File: src/rtl/multicycle_ctrl_pkg.sv
// Shared encodings for the multicycle MIPS control path: ALU operation codes,
// FSM state codes, instruction fields, datapath select codes and the control word.
package multicycle_ctrl_pkg;

    localparam int ALUOP_W_DEF = 6;
    localparam int RA_REG      = 31;

    localparam logic [5:0] ALUOP_ADD  = 6'd0;
    localparam logic [5:0] ALUOP_ADDU = 6'd1;
    localparam logic [5:0] ALUOP_SUB  = 6'd2;
    localparam logic [5:0] ALUOP_SUBU = 6'd3;
    localparam logic [5:0] ALUOP_AND  = 6'd4;
    localparam logic [5:0] ALUOP_OR   = 6'd5;
    localparam logic [5:0] ALUOP_XOR  = 6'd6;
    localparam logic [5:0] ALUOP_NOR  = 6'd7;
    localparam logic [5:0] ALUOP_SLT  = 6'd8;
    localparam logic [5:0] ALUOP_SLTU = 6'd9;
    localparam logic [5:0] ALUOP_SLL  = 6'd10;
    localparam logic [5:0] ALUOP_SRL  = 6'd11;
    localparam logic [5:0] ALUOP_SRA  = 6'd12;
    localparam logic [5:0] ALUOP_SLLV = 6'd13;
    localparam logic [5:0] ALUOP_SRLV = 6'd14;
    localparam logic [5:0] ALUOP_SRAV = 6'd15;
    localparam logic [5:0] ALUOP_LUI  = 6'd16;

    localparam logic [3:0] ST_FETCH  = 4'd0;
    localparam logic [3:0] ST_DECODE = 4'd1;
    localparam logic [3:0] ST_MEMADR = 4'd2;
    localparam logic [3:0] ST_MEMRD  = 4'd3;
    localparam logic [3:0] ST_MEMWB  = 4'd4;
    localparam logic [3:0] ST_MEMWR  = 4'd5;
    localparam logic [3:0] ST_REXEC  = 4'd6;
    localparam logic [3:0] ST_RWB    = 4'd7;
    localparam logic [3:0] ST_IEXEC  = 4'd8;
    localparam logic [3:0] ST_IWB    = 4'd9;
    localparam logic [3:0] ST_BRANCH = 4'd10;
    localparam logic [3:0] ST_JUMP   = 4'd11;
    localparam logic [3:0] ST_JAL    = 4'd12;

    localparam logic [5:0] OP_RTYPE = 6'h00;
    localparam logic [5:0] OP_J     = 6'h02;
    localparam logic [5:0] OP_JAL   = 6'h03;
    localparam logic [5:0] OP_BEQ   = 6'h04;
    localparam logic [5:0] OP_BNE   = 6'h05;
    localparam logic [5:0] OP_ADDI  = 6'h08;
    localparam logic [5:0] OP_ADDIU = 6'h09;
    localparam logic [5:0] OP_SLTI  = 6'h0A;
    localparam logic [5:0] OP_SLTIU = 6'h0B;
    localparam logic [5:0] OP_ANDI  = 6'h0C;
    localparam logic [5:0] OP_ORI   = 6'h0D;
    localparam logic [5:0] OP_XORI  = 6'h0E;
    localparam logic [5:0] OP_LUI   = 6'h0F;
    localparam logic [5:0] OP_LW    = 6'h23;
    localparam logic [5:0] OP_SW    = 6'h2B;

    localparam logic [5:0] FN_SLL  = 6'h00;
    localparam logic [5:0] FN_SRL  = 6'h02;
    localparam logic [5:0] FN_SRA  = 6'h03;
    localparam logic [5:0] FN_SLLV = 6'h04;
    localparam logic [5:0] FN_SRLV = 6'h06;
    localparam logic [5:0] FN_SRAV = 6'h07;
    localparam logic [5:0] FN_ADD  = 6'h20;
    localparam logic [5:0] FN_ADDU = 6'h21;
    localparam logic [5:0] FN_SUB  = 6'h22;
    localparam logic [5:0] FN_SUBU = 6'h23;
    localparam logic [5:0] FN_AND  = 6'h24;
    localparam logic [5:0] FN_OR   = 6'h25;
    localparam logic [5:0] FN_XOR  = 6'h26;
    localparam logic [5:0] FN_NOR  = 6'h27;
    localparam logic [5:0] FN_SLT  = 6'h2A;
    localparam logic [5:0] FN_SLTU = 6'h2B;

    localparam logic [1:0] ASRC_PC   = 2'd0;
    localparam logic [1:0] ASRC_REGA = 2'd1;
    localparam logic [1:0] ASRC_REGB = 2'd2;

    localparam logic [2:0] BSRC_REGB    = 3'd0;
    localparam logic [2:0] BSRC_FOUR    = 3'd1;
    localparam logic [2:0] BSRC_SIMM    = 3'd2;
    localparam logic [2:0] BSRC_SIMM_SH = 3'd3;
    localparam logic [2:0] BSRC_ZIMM    = 3'd4;
    localparam logic [2:0] BSRC_SHAMT   = 3'd5;

    localparam logic [1:0] PCSRC_ALU    = 2'd0;
    localparam logic [1:0] PCSRC_ALUOUT = 2'd1;
    localparam logic [1:0] PCSRC_JUMP   = 2'd2;

    localparam logic [1:0] REGDST_RT = 2'd0;
    localparam logic [1:0] REGDST_RD = 2'd1;
    localparam logic [1:0] REGDST_RA = 2'd2;

    localparam logic [1:0] M2R_ALUOUT = 2'd0;
    localparam logic [1:0] M2R_MDR    = 2'd1;
    localparam logic [1:0] M2R_PC     = 2'd2;

    typedef struct packed {
        logic       pc_write;
        logic       iord;
        logic       mem_write;
        logic       ir_write;
        logic [1:0] reg_dst;
        logic [1:0] mem_to_reg;
        logic       reg_write;
        logic [1:0] alu_src_a;
        logic [2:0] alu_src_b;
        logic [1:0] pc_src;
        logic [5:0] alu_op;
        logic       illegal;
    } ctrl_t;

    localparam ctrl_t CTRL_IDLE = '{
        pc_write:   1'b0,
        iord:       1'b0,
        mem_write:  1'b0,
        ir_write:   1'b0,
        reg_dst:    2'd0,
        mem_to_reg: 2'd0,
        reg_write:  1'b0,
        alu_src_a:  2'd0,
        alu_src_b:  3'd0,
        pc_src:     2'd0,
        alu_op:     ALUOP_ADD,
        illegal:    1'b0
    };

    function automatic logic [5:0] imm_alu_op(input logic [5:0] op);
        case (op)
            OP_ADDIU: imm_alu_op = ALUOP_ADDU;
            OP_SLTI:  imm_alu_op = ALUOP_SLT;
            OP_SLTIU: imm_alu_op = ALUOP_SLTU;
            OP_ANDI:  imm_alu_op = ALUOP_AND;
            OP_ORI:   imm_alu_op = ALUOP_OR;
            OP_XORI:  imm_alu_op = ALUOP_XOR;
            OP_LUI:   imm_alu_op = ALUOP_LUI;
            default:  imm_alu_op = ALUOP_ADD;
        endcase
    endfunction

    // Logical immediates and lui take the zero-extended immediate.
    function automatic logic imm_is_zext(input logic [5:0] op);
        case (op)
            OP_ANDI, OP_ORI, OP_XORI, OP_LUI: imm_is_zext = 1'b1;
            default:                          imm_is_zext = 1'b0;
        endcase
    endfunction

endpackage

File: src/rtl/multicycle_ctrl_alu_decode.sv
// Combinational R-type Funct decoder: ALU operation, legality, and whether the
// operation shifts by the shamt field.
module alu_decode
    import multicycle_ctrl_pkg::*;
(
    input  logic [5:0] funct,
    output logic [5:0] alu_op,
    output logic       legal,
    output logic       shamt_op
);

    // Funct lookup; unmapped codes are flagged illegal.
    always_comb begin
        alu_op   = ALUOP_ADD;
        legal    = 1'b1;
        shamt_op = 1'b0;
        case (funct)
            FN_SLL:  begin alu_op = ALUOP_SLL; shamt_op = 1'b1; end
            FN_SRL:  begin alu_op = ALUOP_SRL; shamt_op = 1'b1; end
            FN_SRA:  begin alu_op = ALUOP_SRA; shamt_op = 1'b1; end
            FN_SLLV: alu_op = ALUOP_SLLV;
            FN_SRLV: alu_op = ALUOP_SRLV;
            FN_SRAV: alu_op = ALUOP_SRAV;
            FN_ADD:  alu_op = ALUOP_ADD;
            FN_ADDU: alu_op = ALUOP_ADDU;
            FN_SUB:  alu_op = ALUOP_SUB;
            FN_SUBU: alu_op = ALUOP_SUBU;
            FN_AND:  alu_op = ALUOP_AND;
            FN_OR:   alu_op = ALUOP_OR;
            FN_XOR:  alu_op = ALUOP_XOR;
            FN_NOR:  alu_op = ALUOP_NOR;
            FN_SLT:  alu_op = ALUOP_SLT;
            FN_SLTU: alu_op = ALUOP_SLTU;
            default: legal  = 1'b0;
        endcase
    end

endmodule

File: src/rtl/multicycle_ctrl.sv
// Main control FSM of the multicycle MIPS datapath: sequences fetch, decode,
// execute, memory and write-back, and drives the ALU operation and operand selects.
module multicycle_ctrl
    import multicycle_ctrl_pkg::*;
#(
    parameter int ALUOP_W = ALUOP_W_DEF
) (
    input  logic               clk,
    input  logic               rst,
    input  logic [5:0]         Op,
    input  logic [5:0]         Funct,
    input  logic               Zero,
    output logic               PCWrite,
    output logic               IorD,
    output logic               MemWrite,
    output logic               IRWrite,
    output logic [1:0]         RegDst,
    output logic [1:0]         MemtoReg,
    output logic               RegWrite,
    output logic [1:0]         ALUSrcA,
    output logic [2:0]         ALUSrcB,
    output logic [1:0]         PCSrc,
    output logic [ALUOP_W-1:0] ALUOp,
    output logic               Illegal,
    output logic [3:0]         State
);

    logic [3:0] state_q;
    logic [3:0] state_d;
    logic [5:0] r_alu_op_s;
    logic       r_legal_s;
    logic       r_shamt_s;
    ctrl_t      ctrl_s;

    alu_decode u_alu_decode (
        .funct    (Funct),
        .alu_op   (r_alu_op_s),
        .legal    (r_legal_s),
        .shamt_op (r_shamt_s)
    );

    // Next-state and Moore control word.
    always_comb begin
        ctrl_s  = CTRL_IDLE;
        state_d = ST_FETCH;
        case (state_q)
            ST_FETCH: begin
                ctrl_s.ir_write  = 1'b1;
                ctrl_s.alu_src_b = BSRC_FOUR;
                ctrl_s.pc_write  = 1'b1;
                state_d          = ST_DECODE;
            end
            ST_DECODE: begin
                ctrl_s.alu_src_b = BSRC_SIMM_SH;
                case (Op)
                    OP_LW, OP_SW: state_d = ST_MEMADR;
                    OP_RTYPE: begin
                        if (r_legal_s) begin
                            state_d = ST_REXEC;
                        end else begin
                            ctrl_s.illegal = 1'b1;
                            state_d        = ST_FETCH;
                        end
                    end
                    OP_BEQ, OP_BNE: state_d = ST_BRANCH;
                    OP_ADDI, OP_ADDIU, OP_SLTI, OP_SLTIU,
                    OP_ANDI, OP_ORI, OP_XORI, OP_LUI: state_d = ST_IEXEC;
                    OP_J:   state_d = ST_JUMP;
                    OP_JAL: state_d = ST_JAL;
                    default: begin
                        ctrl_s.illegal = 1'b1;
                        state_d        = ST_FETCH;
                    end
                endcase
            end
            ST_MEMADR: begin
                ctrl_s.alu_src_a = ASRC_REGA;
                ctrl_s.alu_src_b = BSRC_SIMM;
                if (Op == OP_LW) begin
                    state_d = ST_MEMRD;
                end else begin
                    state_d = ST_MEMWR;
                end
            end
            ST_MEMRD: begin
                ctrl_s.iord = 1'b1;
                state_d     = ST_MEMWB;
            end
            ST_MEMWB: begin
                ctrl_s.reg_dst    = REGDST_RT;
                ctrl_s.mem_to_reg = M2R_MDR;
                ctrl_s.reg_write  = 1'b1;
            end
            ST_MEMWR: begin
                ctrl_s.iord      = 1'b1;
                ctrl_s.mem_write = 1'b1;
            end
            ST_REXEC: begin
                ctrl_s.alu_op = r_alu_op_s;
                // Constant shifts shift regB by shamt rather than using regA.
                if (r_shamt_s) begin
                    ctrl_s.alu_src_a = ASRC_REGB;
                    ctrl_s.alu_src_b = BSRC_SHAMT;
                end else begin
                    ctrl_s.alu_src_a = ASRC_REGA;
                    ctrl_s.alu_src_b = BSRC_REGB;
                end
                state_d = ST_RWB;
            end
            ST_RWB: begin
                ctrl_s.reg_dst    = REGDST_RD;
                ctrl_s.mem_to_reg = M2R_ALUOUT;
                ctrl_s.reg_write  = 1'b1;
            end
            ST_IEXEC: begin
                ctrl_s.alu_src_a = ASRC_REGA;
                ctrl_s.alu_src_b = imm_is_zext(Op) ? BSRC_ZIMM : BSRC_SIMM;
                ctrl_s.alu_op    = imm_alu_op(Op);
                state_d          = ST_IWB;
            end
            ST_IWB: begin
                ctrl_s.reg_dst    = REGDST_RT;
                ctrl_s.mem_to_reg = M2R_ALUOUT;
                ctrl_s.reg_write  = 1'b1;
            end
            ST_BRANCH: begin
                ctrl_s.alu_src_a = ASRC_REGA;
                ctrl_s.alu_src_b = BSRC_REGB;
                ctrl_s.alu_op    = ALUOP_SUB;
                ctrl_s.pc_src    = PCSRC_ALUOUT;
                ctrl_s.pc_write  = (Op == OP_BNE) ? ~Zero : Zero;
            end
            ST_JUMP: begin
                ctrl_s.pc_src   = PCSRC_JUMP;
                ctrl_s.pc_write = 1'b1;
            end
            ST_JAL: begin
                // PC+4 is written to RA on the same edge the jump target loads.
                ctrl_s.pc_src     = PCSRC_JUMP;
                ctrl_s.pc_write   = 1'b1;
                ctrl_s.reg_dst    = REGDST_RA;
                ctrl_s.mem_to_reg = M2R_PC;
                ctrl_s.reg_write  = 1'b1;
            end
            default: state_d = ST_FETCH;
        endcase
    end

    // State register; reset forces FETCH asynchronously.
    always_ff @(posedge clk or posedge rst) begin
        if (rst) begin
            state_q <= ST_FETCH;
        end else begin
            state_q <= state_d;
        end
    end

    // Enables are masked while reset is held so nothing is written mid-reset.
    assign PCWrite  = ctrl_s.pc_write  & ~rst;
    assign IRWrite  = ctrl_s.ir_write  & ~rst;
    assign MemWrite = ctrl_s.mem_write & ~rst;
    assign RegWrite = ctrl_s.reg_write & ~rst;
    assign Illegal  = ctrl_s.illegal   & ~rst;
    assign IorD     = ctrl_s.iord;
    assign RegDst   = ctrl_s.reg_dst;
    assign MemtoReg = ctrl_s.mem_to_reg;
    assign ALUSrcA  = ctrl_s.alu_src_a;
    assign ALUSrcB  = ctrl_s.alu_src_b;
    assign PCSrc    = ctrl_s.pc_src;
    assign ALUOp    = ALUOP_W'(ctrl_s.alu_op);
    assign State    = state_q;

endmodule

File: config.mk
export PLATFORM = ihp-sg13g2
export DESIGN_NAME = multicycle_ctrl
export DESIGN_NICKNAME = d
export VERILOG_FILES = /design/src/rtl/multicycle_ctrl_pkg.sv /design/src/rtl/multicycle_ctrl_alu_decode.sv /design/src/rtl/multicycle_ctrl.sv
export SDC_FILE = /design/constraint.sdc
export NUM_CORES = 1
export LEC_CHECK = 0
export BUFFER_PORTS_ARGS = -buffer_cell sg13g2_buf_2
export CORE_MARGIN = 20
export CORE_UTILIZATION = 35
export CTS_CLUSTER_SIZE = 7
export DETAILED_ROUTE_END_ITERATION = 10
export SLEW_MARGIN = 20
export SYNTH_ARGS = -nofsm -noshare
export SYNTH_HDL_FRONTEND = slang
export SYNTH_HIERARCHICAL = 1
export SYNTH_SLANG_ARGS = --single-unit
File: constraint.sdc
create_clock -name clk -period 0.9 [get_ports clk]
set_clock_uncertainty 0.1 [all_clocks]
set_input_delay 0.09 -clock clk [delete_from_list [all_inputs] [get_ports clk]]
set_output_delay 0.09 -clock clk [all_outputs]
set_load 0.02 [all_outputs]
**Word level (Yosys, flattened, before mapping)**

Index checks and enable logic that the tools add are counted.

- Equality and inequality tests: 41
- Bitwise operators: 7
- Multiplexer cells: 25
- Reduce and logical (&&, ||, !) cells: 14

Operators by type and width:

| cell | count |
|---|---|
| $eq 6x6->1 const B | 12 |
| $pmux 4 s15 | 1 |
| $eq 6x4->1 const B | 8 |
| $pmux 4 s6 | 2 |
| $pmux 5 s7 | 1 |
| $eq 6x3->1 const B | 5 |
| $eq 6x2->1 const B | 4 |
| $eq 4x4->1 const B | 5 |
| $pmux 5 s4 | 1 |
| $pmux 6 s3 | 1 |
| $eq 4x3->1 const B | 4 |
| $reduce_or 16->1 | 1 |
| $pmux 3 s5 | 1 |
| $reduce_or 14->1 | 1 |
| $logic_not 6->1 | 2 |
| $mux 1 | 10 |
| $mux 3 | 3 |
| $reduce_or 3->1 | 3 |
| $eq 4x2->1 const B | 2 |
| $pmux 2 s2 | 2 |
| $reduce_or 2->1 | 4 |
| $reduce_or 8->1 | 1 |
| $and 1x1->1 | 5 |
| $mux 5 | 1 |
| 5 further kinds | 7 |

- Bits in registers: 4
- Output and inout port bits: 27
- Logic and storage cells: 88

**Depth between registers and ports, before layout**

Gate-level depths: netlist of run 1.

- Word-level depth: 7
- Depth in mapped cells: 7
- Mapped depth without buffers: 7

**Hierarchy**

Netlist of run 1, hierarchy kept.

Modules (own cells, without submodules):

| module | area an instance (sq um) | sequential area each (sq um) | cells each | times used |
|---|---|---|---|---|
| multicycle_ctrl | 1282.8 | 196.0 | 118 | 1 |
| alu_decode | 304.8 | 0.0 | 29 | 1 |

**Worst setup path before layout of run 1**

Ideal clock, no wire load.

- Path type: reg2out
- Start: reg state_q[3] (netlist: State[3])
- End: out ALUOp[1]
- Path buffers: 1
- Arrival time: 0.858 ns
- Cell stages (with the launch flop): 5
- Path slack: -0.148 ns
- Cell sequence: dfrbpq_1 > buf_4 > nand2b_1 > or4_1 > o21ai_1

- Cells in the longest elaborated chain, start to end: 2
- Elaborated cells on any way between the ends: 4
- Those cells by class: 3 x eq/ne; 1 x mux

Ends and longest elaborated chain:

| what | RTL line | RTL |
|---|---|---|
| from (decl) | multicycle_ctrl.sv:28 | `logic [3:0] state_q;` |
| from (signal assigned) | multicycle_ctrl.sv:154 | `state_q <= state_d;` |
| $eq 4x4->1 / $eq 4x3->1 (equally long branches) | multicycle_ctrl.sv:46 | `case (state_q)` |
| $pmux 6 s3 (*) | multicycle_ctrl.sv:46 |  |
| to (decl) | multicycle_ctrl.sv:23 | `output logic [ALUOP_W-1:0] ALUOp,` |

Mark *: on every way between the ends. The rest lies on a longest branch, timed or not.

**Worst setup path in the final report of run 1**

- Start: reg state_q[1] (netlist: State[1])
- End: out ALUOp[0]

The elaborated chain is that of the path after synthesis.

==> run metrics, run 1 <==
fillers=245; Worst setup EP type=output pin; count of cell types in the netlist=32; routed len/inst=19.8 um; CTS tree=built; Die Ht=107 um; Vias=1346; Combinational Power Share=72.2%; DR iter-0 viols=74; worst skew pair latency=140 ps; synthesis-to-finish area growth=76.6%; clock root buffer=buf_2; Hold Crit Class=in2reg; sequential share of the synthesized area=12.3%; peak fanout along the critical path=4; Sw Share=40.9%; drt first pass iters=4; Reg power frac=21.2%; final setup margin=-267 ps; synth warn=4; clock net sink count=4; gr usage total=6.11%; Synth area leaders=dfrbpq_1 (12%), o21ai_1 (11%), a21oi_1 (7.4%), nand2_1 (5.5%), nor2b_1 (4.6%); count of max-cap constraint violations=0; final setup vio count=26; share of layout cells above drive strength 1=41.2%; IO Pins=42; status=finished, violations left; post-place setup slack=-182 ps; Finished Core Util=65.4%; number of flip-flops in the largest register=4; max frequency=857 MHz; vias per cell=5.28; Worst Path Required=710 ps; Crit Path Class=reg2out; leakage power=115 nW; final WL=5.06 mm; # diodes=0; max-fanout violation count=0; Slew @ Worst Pin=170 ps; Port Buf Inserts=40; Slew Limit Fails=0; DP Area=2290 um2; Worst slew margin=93.2%; Power Density=621 nW/um2; net switching power=0.713 mW; critical path arrival=980 ps; Chip Width=107 um; synthesized flop and latch total=4; H-tree depth=1; prevailing post-synth register cell=dfrbpq_1; Design Area, Final=2800 um2; die area=11500 um2; Hold Vio Cnt, Final=0; vias in the first global route=1302; Post-Syn Area per Cell=10.8 um2; largest net degree at the start of global routing=9; post-route ant nets=0; Initial Utilization=37.0%; Pint=1.03 mW; crit start category=flop; Synth top area share=12.3%; FP Rows=17; Post-Syn Area=1590 um2; Longest Clk Path Bufs=2; clock share of power=6.7%; CTS Buf Count=3; RePlAce Congestion=0.524; multi-input logic area=1300 um2; initial antenna violation count=0; VDD IR max=0.00387 V; post-layout min period=1170 ps; first-pass GRT wire length=7.79 mm; Reg area=203 um2; total power draw=1.74 mW; Reg clk slew, reported paths=30 ps; Core Area=4290 um2; GRT Residual Overflow=0; commonest cells after routing, fill and taps aside=buf_1 (52), buf_2 (48), o21ai_1 (20), buf_8 (16), a21oi_1 (9); failing checks=negative setup slack; Post-DP HPWL=3.97 mm; Post-route DRC=0; Layout Nets=272; crit share post-route=130%; largest area contributor in the netlist=dfrbpq_1; RSZ-0062 raised after global routing=yes; Synth Instances=147; most common cell after layout, fill and taps aside=buf_1; Tap Count=0; Fin Hold WS=187 ps
stage by stage:
step	TNS, ps	std cells
floorplan	-324	148
global placement	-1900	235
detailed placement	-2200	235
CTS	-4030	249
global route	-5960	255
finish	-4530	255
metal layers:
metal / up-vias / GRT usage [%] / wire length, um
Metal3: 32 / 9.01 / 2170
Metal1: 722 / - / -
Metal5: - / 0 / 0
Metal4: 0 / 0.0870 / 128
Metal2: 592 / 16.3 / 2760
cells by family (layout without fill, tap and decap cells):
kind of cell / count (synthesis) / in the layout / synth area share, %
flops: 4 / 4 / 12.3
other cells: 1 / 2 / 0.457
simple gates: 82 / 82 / 50.5
buf+inv: 22 / 129 / 13.1
xor+xnor: 3 / 3 / 2.74
mux: 1 / 1 / 1.14
compound gates: 34 / 34 / 19.7
repair_timing:
action,in CTS,in global routing
pin swaps,15,14
hold buffers,0,0
gates resized for setup,40,16
setup buffers,13,9
endpoints found under the setup margin,25,26
hold endpoints to repair,0,0
worst max-delay path: stages, from the launching register on:
cell      delay [ps]
dfrbpq_2         190
buf_2            110
nor2_2            90
nand4_1          160
o21ai_1          150
buf_2            130
worst paths after layout:
kind / from / end / slack (ps) / cells after the start
hold / removal: Op[1] / State[2]$_DFF_PP0_ / 190 / 5
max in group asynchronous: rst / State[1]$_DFF_PP0_ / 430 / 3
min in group asynchronous: rst / State[0]$_DFF_PP0_ / 230 / 3
setup / recovery: State[1]$_DFF_PP0_ / ALUOp[0] / -270 / 5
setup reg to reg: State[1]$_DFF_PP0_ / State[2]$_DFF_PP0_ / -80 / 6
hold reg to reg: State[1]$_DFF_PP0_ / State[2]$_DFF_PP0_ / 430 / 4
Yosys cell counts, types with 4 or more instances:
cell      number
dfrbpq_1       4
and2_1         5
a21oi_1       13
nand2_1       12
nor2_1         9
nor2b_1        8
nand4_1        4
nor3_1         5
inv_1         11
or2_1          5
nand2b_1       7
nand3_1        5
or4_1          4
o21ai_1       20
or3_1          5
layout make-up:
class / instances / area share, %
Inverter: 11 / 2.33
Timing Repair Buffer: 115 / 42.5
Sequential cell: 4 / 7.25
Tie cell: 2 / 0.518
Multi-Input combinational cell: 120 / 46.4
Clock buffer: 3 / 0.971
power groups by stage:
stage	Combinational [mW]	Clock, mW	Sequential (mW)
global placement	0.864	0	0.361
global route	1.35	0.123	0.373
finish	1.26	0.116	0.368
CTS	1.13	0.115	0.370
floorplan	0.569	0	0.375
detailed placement	0.887	0	0.362
(Power assumes the default switching activity.)
==> inputs of run 2 (changes only) <==
CELL_PAD_IN_SITES_DETAIL_PLACEMENT = 0   (was unset)
CELL_PAD_IN_SITES_GLOBAL_PLACEMENT = 1   (was unset)
CORE_UTILIZATION = 32   (was 35)
PLACE_DENSITY = 0.86   (was unset)
==> run 2 against run 1 <==
The flow still finishes with violations (negative setup slack). Design area is 6.5% higher. Combinational power is 8% higher. Routed wire length is 12% higher. Critical path type unchanged.
==> run metrics, run 2 (synthesized netlist as in run 1, its figures left out) <==
status=finished, violations left (unchanged); failing checks=negative setup slack (unchanged); IO Pins=42 (unchanged); Initial Utilization=35.3% (was 37.0%); Core Area=4500 um2 (was 4290 um2); leakage power=126 nW (was 115 nW); number of flip-flops in the largest register=4 (unchanged); CTS Buf Count=3 (unchanged); Slew Limit Fails=0 (unchanged); Crit Path Class=reg2out (unchanged); Post-route DRC=0 (unchanged); final setup vio count=25 (was 26); # diodes=0 (unchanged); Reg2Reg Depth=6 (unchanged); routed len/inst=22.2 um (was 19.8 um); routed wl Metal4=239 um (was 128 um); count of max-cap constraint violations=0 (unchanged); Setup crit start=State[3]$_DFF_PP0_ (was State[1]$_DFF_PP0_); CP max-delay cell=dfrbpq_2 (unchanged); Slew @ Worst Pin=178 ps (was 170 ps); max frequency=846 MHz (was 857 MHz); FP Rows=17 (unchanged); commonest cells after routing, fill and taps aside=buf_1 (53), buf_2 (38), buf_8 (21), o21ai_1 (20) (was buf_1 (52), buf_2 (48), o21ai_1 (20), buf_8 (16), a21oi_1 (9)); GRT Residual Overflow=0 (unchanged); CTS tree=built (unchanged); slowest stage delay, CP=200 ps (was 190 ps); Crit path top cell by count=buf_2 (unchanged); critical path arrival=990 ps (was 980 ps); post-place setup slack=-255 ps (was -182 ps); Worst setup EP type=output pin (unchanged); Die Ht=110 um (was 107 um); Worst Path Buf+Inv=2 (unchanged); die area=12200 um2 (was 11500 um2); Layout Nets=272 (unchanged); Vias=1421 (was 1346); share of layout cells above drive strength 1=42.4% (was 41.2%); Port Buf Inserts=40 (unchanged); fillers=237 (was 245); peak fanout along the critical path=5 (was 4); first-pass GRT wire length=8.57 mm (was 7.79 mm); Metal3 WL=2.03 mm (was 2.17 mm); Power Density=639 nW/um2 (was 621 nW/um2); final WL=5.66 mm (was 5.06 mm); DR iter-0 viols=104 (was 74); Tap Count=0 (unchanged); Hold Crit Class=in2reg (unchanged); Chip Width=110 um (was 107 um); worst skew pair latency=160 ps (was 140 ps); crit-path cells=buf_2, nor2b_2, a21oi_1, o21ai_1, buf_2 (was buf_2, nor2_2, nand4_1, o21ai_1, buf_2); VDD IR max=0.0126 V (was 0.00387 V); Metal2 wire length=3.39 mm (was 2.76 mm); total power draw=1.91 mW (was 1.74 mW); Worst Path Required=710 ps (about the same); post-layout min period=1180 ps (was 1170 ps); gr usage total=6.07% (was 6.11%); max-fanout violation count=0 (unchanged); reg-to-reg endpoint=State[2]$_DFF_PP0_ (unchanged); Hold Vio Cnt, Final=0 (unchanged); final setup margin=-282 ps (was -267 ps); crit start category=flop (unchanged); CP Depth=5 (unchanged); vias per cell=5.57 (was 5.28); H-tree depth=1 (unchanged); largest net degree at the start of global routing=9 (unchanged); vias in the first global route=1389 (was 1302); RePlAce Congestion=0.517 (was 0.524); clock root buffer=buf_4 (was buf_2); Longest Clk Path Bufs=2 (unchanged); clock net sink count=4 (unchanged); synthesis-to-finish area growth=88.0% (was 76.6%); post-route ant nets=0 (unchanged); drt first pass iters=4 (unchanged); R2R setup slack=-190 ps (was -80 ps); Reg-to-Reg Start=State[1]$_DFF_PP0_ (unchanged); crit share post-route=131% (was 130%); Post-DP HPWL=4.44 mm (was 3.97 mm); Reg clk slew, reported paths=30 ps (about the same); Worst slew margin=92.9% (was 93.2%); crit path to=ALUSrcB[1] (was ALUOp[0]); CP top delay family=buffers and inverters (was simple AND/OR/NAND/NOR gates); RSZ-0062 raised after global routing=yes (unchanged); initial antenna violation count=0 (unchanged); most common cell after layout, fill and taps aside=buf_1 (unchanged)
run 2: cell count changes in the layout (fill, tap and decap cells not counted), moves of 2 or more:
| cell | change |
|---|---|
| buf_2 | -10 |
| buf_8 | +5 |
| buf_16 | +2 |
| buf_4 | +2 |
| nor2b_1 | -2 |
| nor2b_2 | +2 |
run 2: how the worst min path moves through the flow:
stage,from,end,slack (ps),depth (start not counted)
4_1_cts,Op[0],State[1]$_DFF_PP0_,160,4
6_report,Op[1],State[2]$_DFF_PP0_,170,5
3_3_place_gp,rst,MemWrite,290,3
3_5_place_dp,rst,MemWrite,300,3
2_1_floorplan,rst,MemWrite,140,1
5_1_grt,Op[1],State[2]$_DFF_PP0_,190,5
run 2: repair_timing:
item	in CTS	in global routing
setup buffers	10	5
resized for setup	36	34
endpoints found under the setup margin	26	28
cloned	0	0
hold buffers	0	0
pin swaps	12	20
run 2: power breakdown:
group | internal (mW) | switching (mW)
clock network | 0.121 | 0.0551
logic | 0.703 | 0.657
registers | 0.315 | 0.0535
run 2: routing by layer:
layer / vias up / global-route usage, % / part of all wire, %
Metal1: 719 / - / -
Metal2: 646 / 17.4 / 60
Metal3: 56 / 8.00 / 36
Metal4: 0 / 0.196 / 4.2
Metal5: - / 0 / 0
run 2: worst min-delay path: cells and delay by family:
family / cells / cell delay (ps)
buffers and inverters: 2 / 140
AOI/OAI and AO/OA: 2 / 100
and+or+nand+nor: 1 / 50
run 2: metrics by stage:
stage	setup TNS (ps)	util (%)	instances	area (um2)	hold WS [ps]
2_1_floorplan	-324	-	148	1670	140
3_3_place_gp	-2230	52.0	242	2340	295
3_5_place_dp	-2710	52.0	242	2340	299
4_1_cts	-4330	60.2	252	2710	157
5_1_grt	-6240	66.3	255	2980	188
6_report	-4940	66.3	255	2980	167
run 2: final cells by class:
type | instances | area, um2 | area share (%)
clock buffer | 3 | 43.5 | 1.46
inverter | 11 | 76.2 | 2.55
sequential | 4 | 203 | 6.81
multi-input combinational | 120 | 1320 | 44.1
tie | 2 | 14.5 | 0.486
timing repair buffer | 115 | 1330 | 44.6
==> inputs of run 3 (changes only) <==
==> constraint.sdc (replaced) <==
create_clock -name clk -period 0.9 [get_ports clk]
set_clock_uncertainty 0.1 [all_clocks]
set_input_delay 0.045 -clock clk [delete_from_list [all_inputs] [get_ports clk]]
set_output_delay 0.045 -clock clk [all_outputs]
set_load 0.02 [all_outputs]
==> run 3 against run 2 <==
The flow still finishes with violations (negative setup slack). Global-route usage shrank 0.21 points. Combinational power shrank 9%. Fmax grew 8.0%. Cell count shrank 5.1%. Core utilization shrank 7.5 points. Flip-flop and latch count is the same. Total power shrank 6.8%. Die area is the same. Non-clock buffer count shrank 13. Hold slack lost 65 ps. Critical endpoint is now ALUOp[1]. Largest power group unchanged. Highest routed layer unchanged.
==> run metrics, run 3 (synthesized netlist as in run 1, its figures left out) <==
Worst setup EP type=output pin (unchanged); Slew @ Worst Pin=202 ps (was 178 ps); share of layout cells above drive strength 1=42.1% (was 42.4%); count of max-cap constraint violations=0 (unchanged); Post-route DRC=0 (unchanged); Sw Share=40.8% (was 40.2%); commonest cells after routing, fill and taps aside=buf_2 (47), buf_1 (44), o21ai_1 (20), buf_8 (11) (was buf_1 (53), buf_2 (38), buf_8 (21), o21ai_1 (20)); first-pass GRT wire length=8.10 mm (was 8.57 mm); max-fanout violation count=0 (unchanged); clock root buffer=buf_4 (unchanged); Initial Utilization=35.3% (unchanged); Vias=1330 (was 1421); CTS tree=built (unchanged); Die Ht=110 um (unchanged); Hold Vio Cnt, Final=0 (unchanged); Reg2Reg Depth=5 (was 6); Port Buf Inserts=40 (unchanged); Power Density=672 nW/um2 (was 639 nW/um2); clock net sink count=4 (unchanged); cts hold-fix bufs=0 (unchanged); IO Pins=42 (unchanged); gr usage total=5.86% (was 6.07%); max frequency=914 MHz (was 846 MHz); # diodes=0 (unchanged); Layout Nets=259 (was 272); H-tree depth=1 (unchanged); number of flip-flops in the largest register=4 (unchanged); Reg clk slew, reported paths=30 ps (about the same); most common cell after layout, fill and taps aside=buf_2 (was buf_1); peak fanout along the critical path=6 (was 5); Reg power frac=21.0% (was 19.4%); largest net degree at the start of global routing=8 (was 9); final WL=5.30 mm (was 5.66 mm); die area=12200 um2 (unchanged); Reg-to-Reg Start=State[1]$_DFF_PP0_ (unchanged); total power draw=1.78 mW (was 1.91 mW); GRT Residual Overflow=0 (unchanged); worst skew pair latency=150 ps (was 160 ps); Worst Path Required=750 ps (was 710 ps); initial antenna violation count=0 (unchanged); Tap Count=0 (unchanged); Core Area=4500 um2 (unchanged); drt first pass iters=4 (unchanged); vias in the first global route=1245 (was 1389); routed len/inst=21.9 um (was 22.2 um); FP Rows=17 (unchanged); Chip Width=110 um (unchanged); reg-to-reg endpoint=State[2]$_DFF_PP0_ (unchanged); post-route insts no fill=242 (was 255); Crit Path Class=reg2out (unchanged); Pint=1.05 mW (was 1.14 mW); Combinational Power Share=69.6% (was 71.4%); crit path to=ALUOp[1] (was ALUSrcB[1]); Hold Crit Class=in2async (was in2reg); net switching power=0.725 mW (was 0.766 mW); RePlAce Congestion=0.539 (was 0.517); CTS Buf Count=3 (unchanged); DR iter-0 viols=84 (was 104); crit share post-route=122% (was 131%); Post-DP HPWL=4.08 mm (was 4.44 mm); Setup crit start=State[1]$_DFF_PP0_ (was State[3]$_DFF_PP0_); DP Area=2180 um2 (was 2340 um2); VDD IR max=0.00652 V (was 0.0126 V); Slew Limit Fails=0 (unchanged); final setup margin=-194 ps (was -282 ps); crit start category=flop (unchanged); synthesis-to-finish area growth=66.6% (was 88.0%); post-route ant nets=0 (unchanged); Design Area, Final=2650 um2 (was 2980 um2); Longest Clk Path Bufs=2 (unchanged); critical path arrival=950 ps (was 990 ps); final setup vio count=25 (unchanged); post-layout min period=1090 ps (was 1180 ps); leakage power=134 nW (was 126 nW); RSZ-0062 raised after global routing=yes (unchanged); dpl cells=223 (was 242); clock share of power=9.4% (was 9.2%); vias per cell=5.50 (was 5.57); R2R setup slack=-90 ps (was -190 ps); status=finished, violations left (unchanged); Worst slew margin=91.9% (was 92.9%); failing checks=negative setup slack (unchanged)
run 3: cell count changes in the layout (fill, tap and decap cells not counted), sizes merged:
cell	previous run	this run
buf	118	105
run 3: power groups by stage:
stage          registers, mW  logic (mW)  clock network (mW)
3_5_place_dp           0.364       0.883                   0
5_1_grt                0.377        1.33               0.179
2_1_floorplan          0.375       0.555                   0
4_1_cts                0.368        1.14               0.170
3_3_place_gp           0.361       0.861                   0
6_report               0.374        1.24               0.166
run 3: timing repair:
action / CTS / global route
pin swaps: 18 / 11
setup endpoints to repair: 25 / 26
gates resized for setup: 39 / 16
setup buffers: 15 / 2
run 3: layout make-up:
type / count / area (um2)
clock buffer: 3 / 43.5
fill: 277 / 1860
inverter: 11 / 70.8
multi-input combinational: 120 / 1310
sequential: 4 / 203
tie: 2 / 14.5
timing repair buffer: 102 / 1010
run 3: critical path, stage by stage, from the launching register on:
cell      delay (ps)
dfrbpq_2         220
buf_2            100
or4_1            250
o21ai_1          100
buf_2            120
run 3: worst min-delay path by stage:
stage               slack (ps)                 end  startpoint  cells after the start
finish                     100  State[3]$_DFF_PP0_         rst                      2
global route               110  State[3]$_DFF_PP0_         rst                      2
CTS                         90  State[3]$_DFF_PP0_         rst                      2
detailed placement         210            MemWrite         rst                      3
global placement           210            MemWrite         rst                      3
floorplan                   50            MemWrite         rst                      1
run 3: layer usage:
layer   up-vias  global-route usage (%)  wire (um)
Metal1      697                       -          -
Metal2      591                    16.7       3050
Metal3       42                    7.88       2060
Metal4        0                       0        184
Metal5        -                       0          0
run 3: metrics by stage:
stage                     hold WS [ps]  utilization, %  setup WS, ps  setup TNS, ps
after floorplan                   50.3               -         -6.82          -20.4
after global placement             208            48.3         -97.1           -827
after detailed placement           212            48.3          -123          -1130
after CTS                         90.1            57.4          -198          -2810
after global routing               110            58.7          -244          -4220
final                              102            58.7          -194          -2980
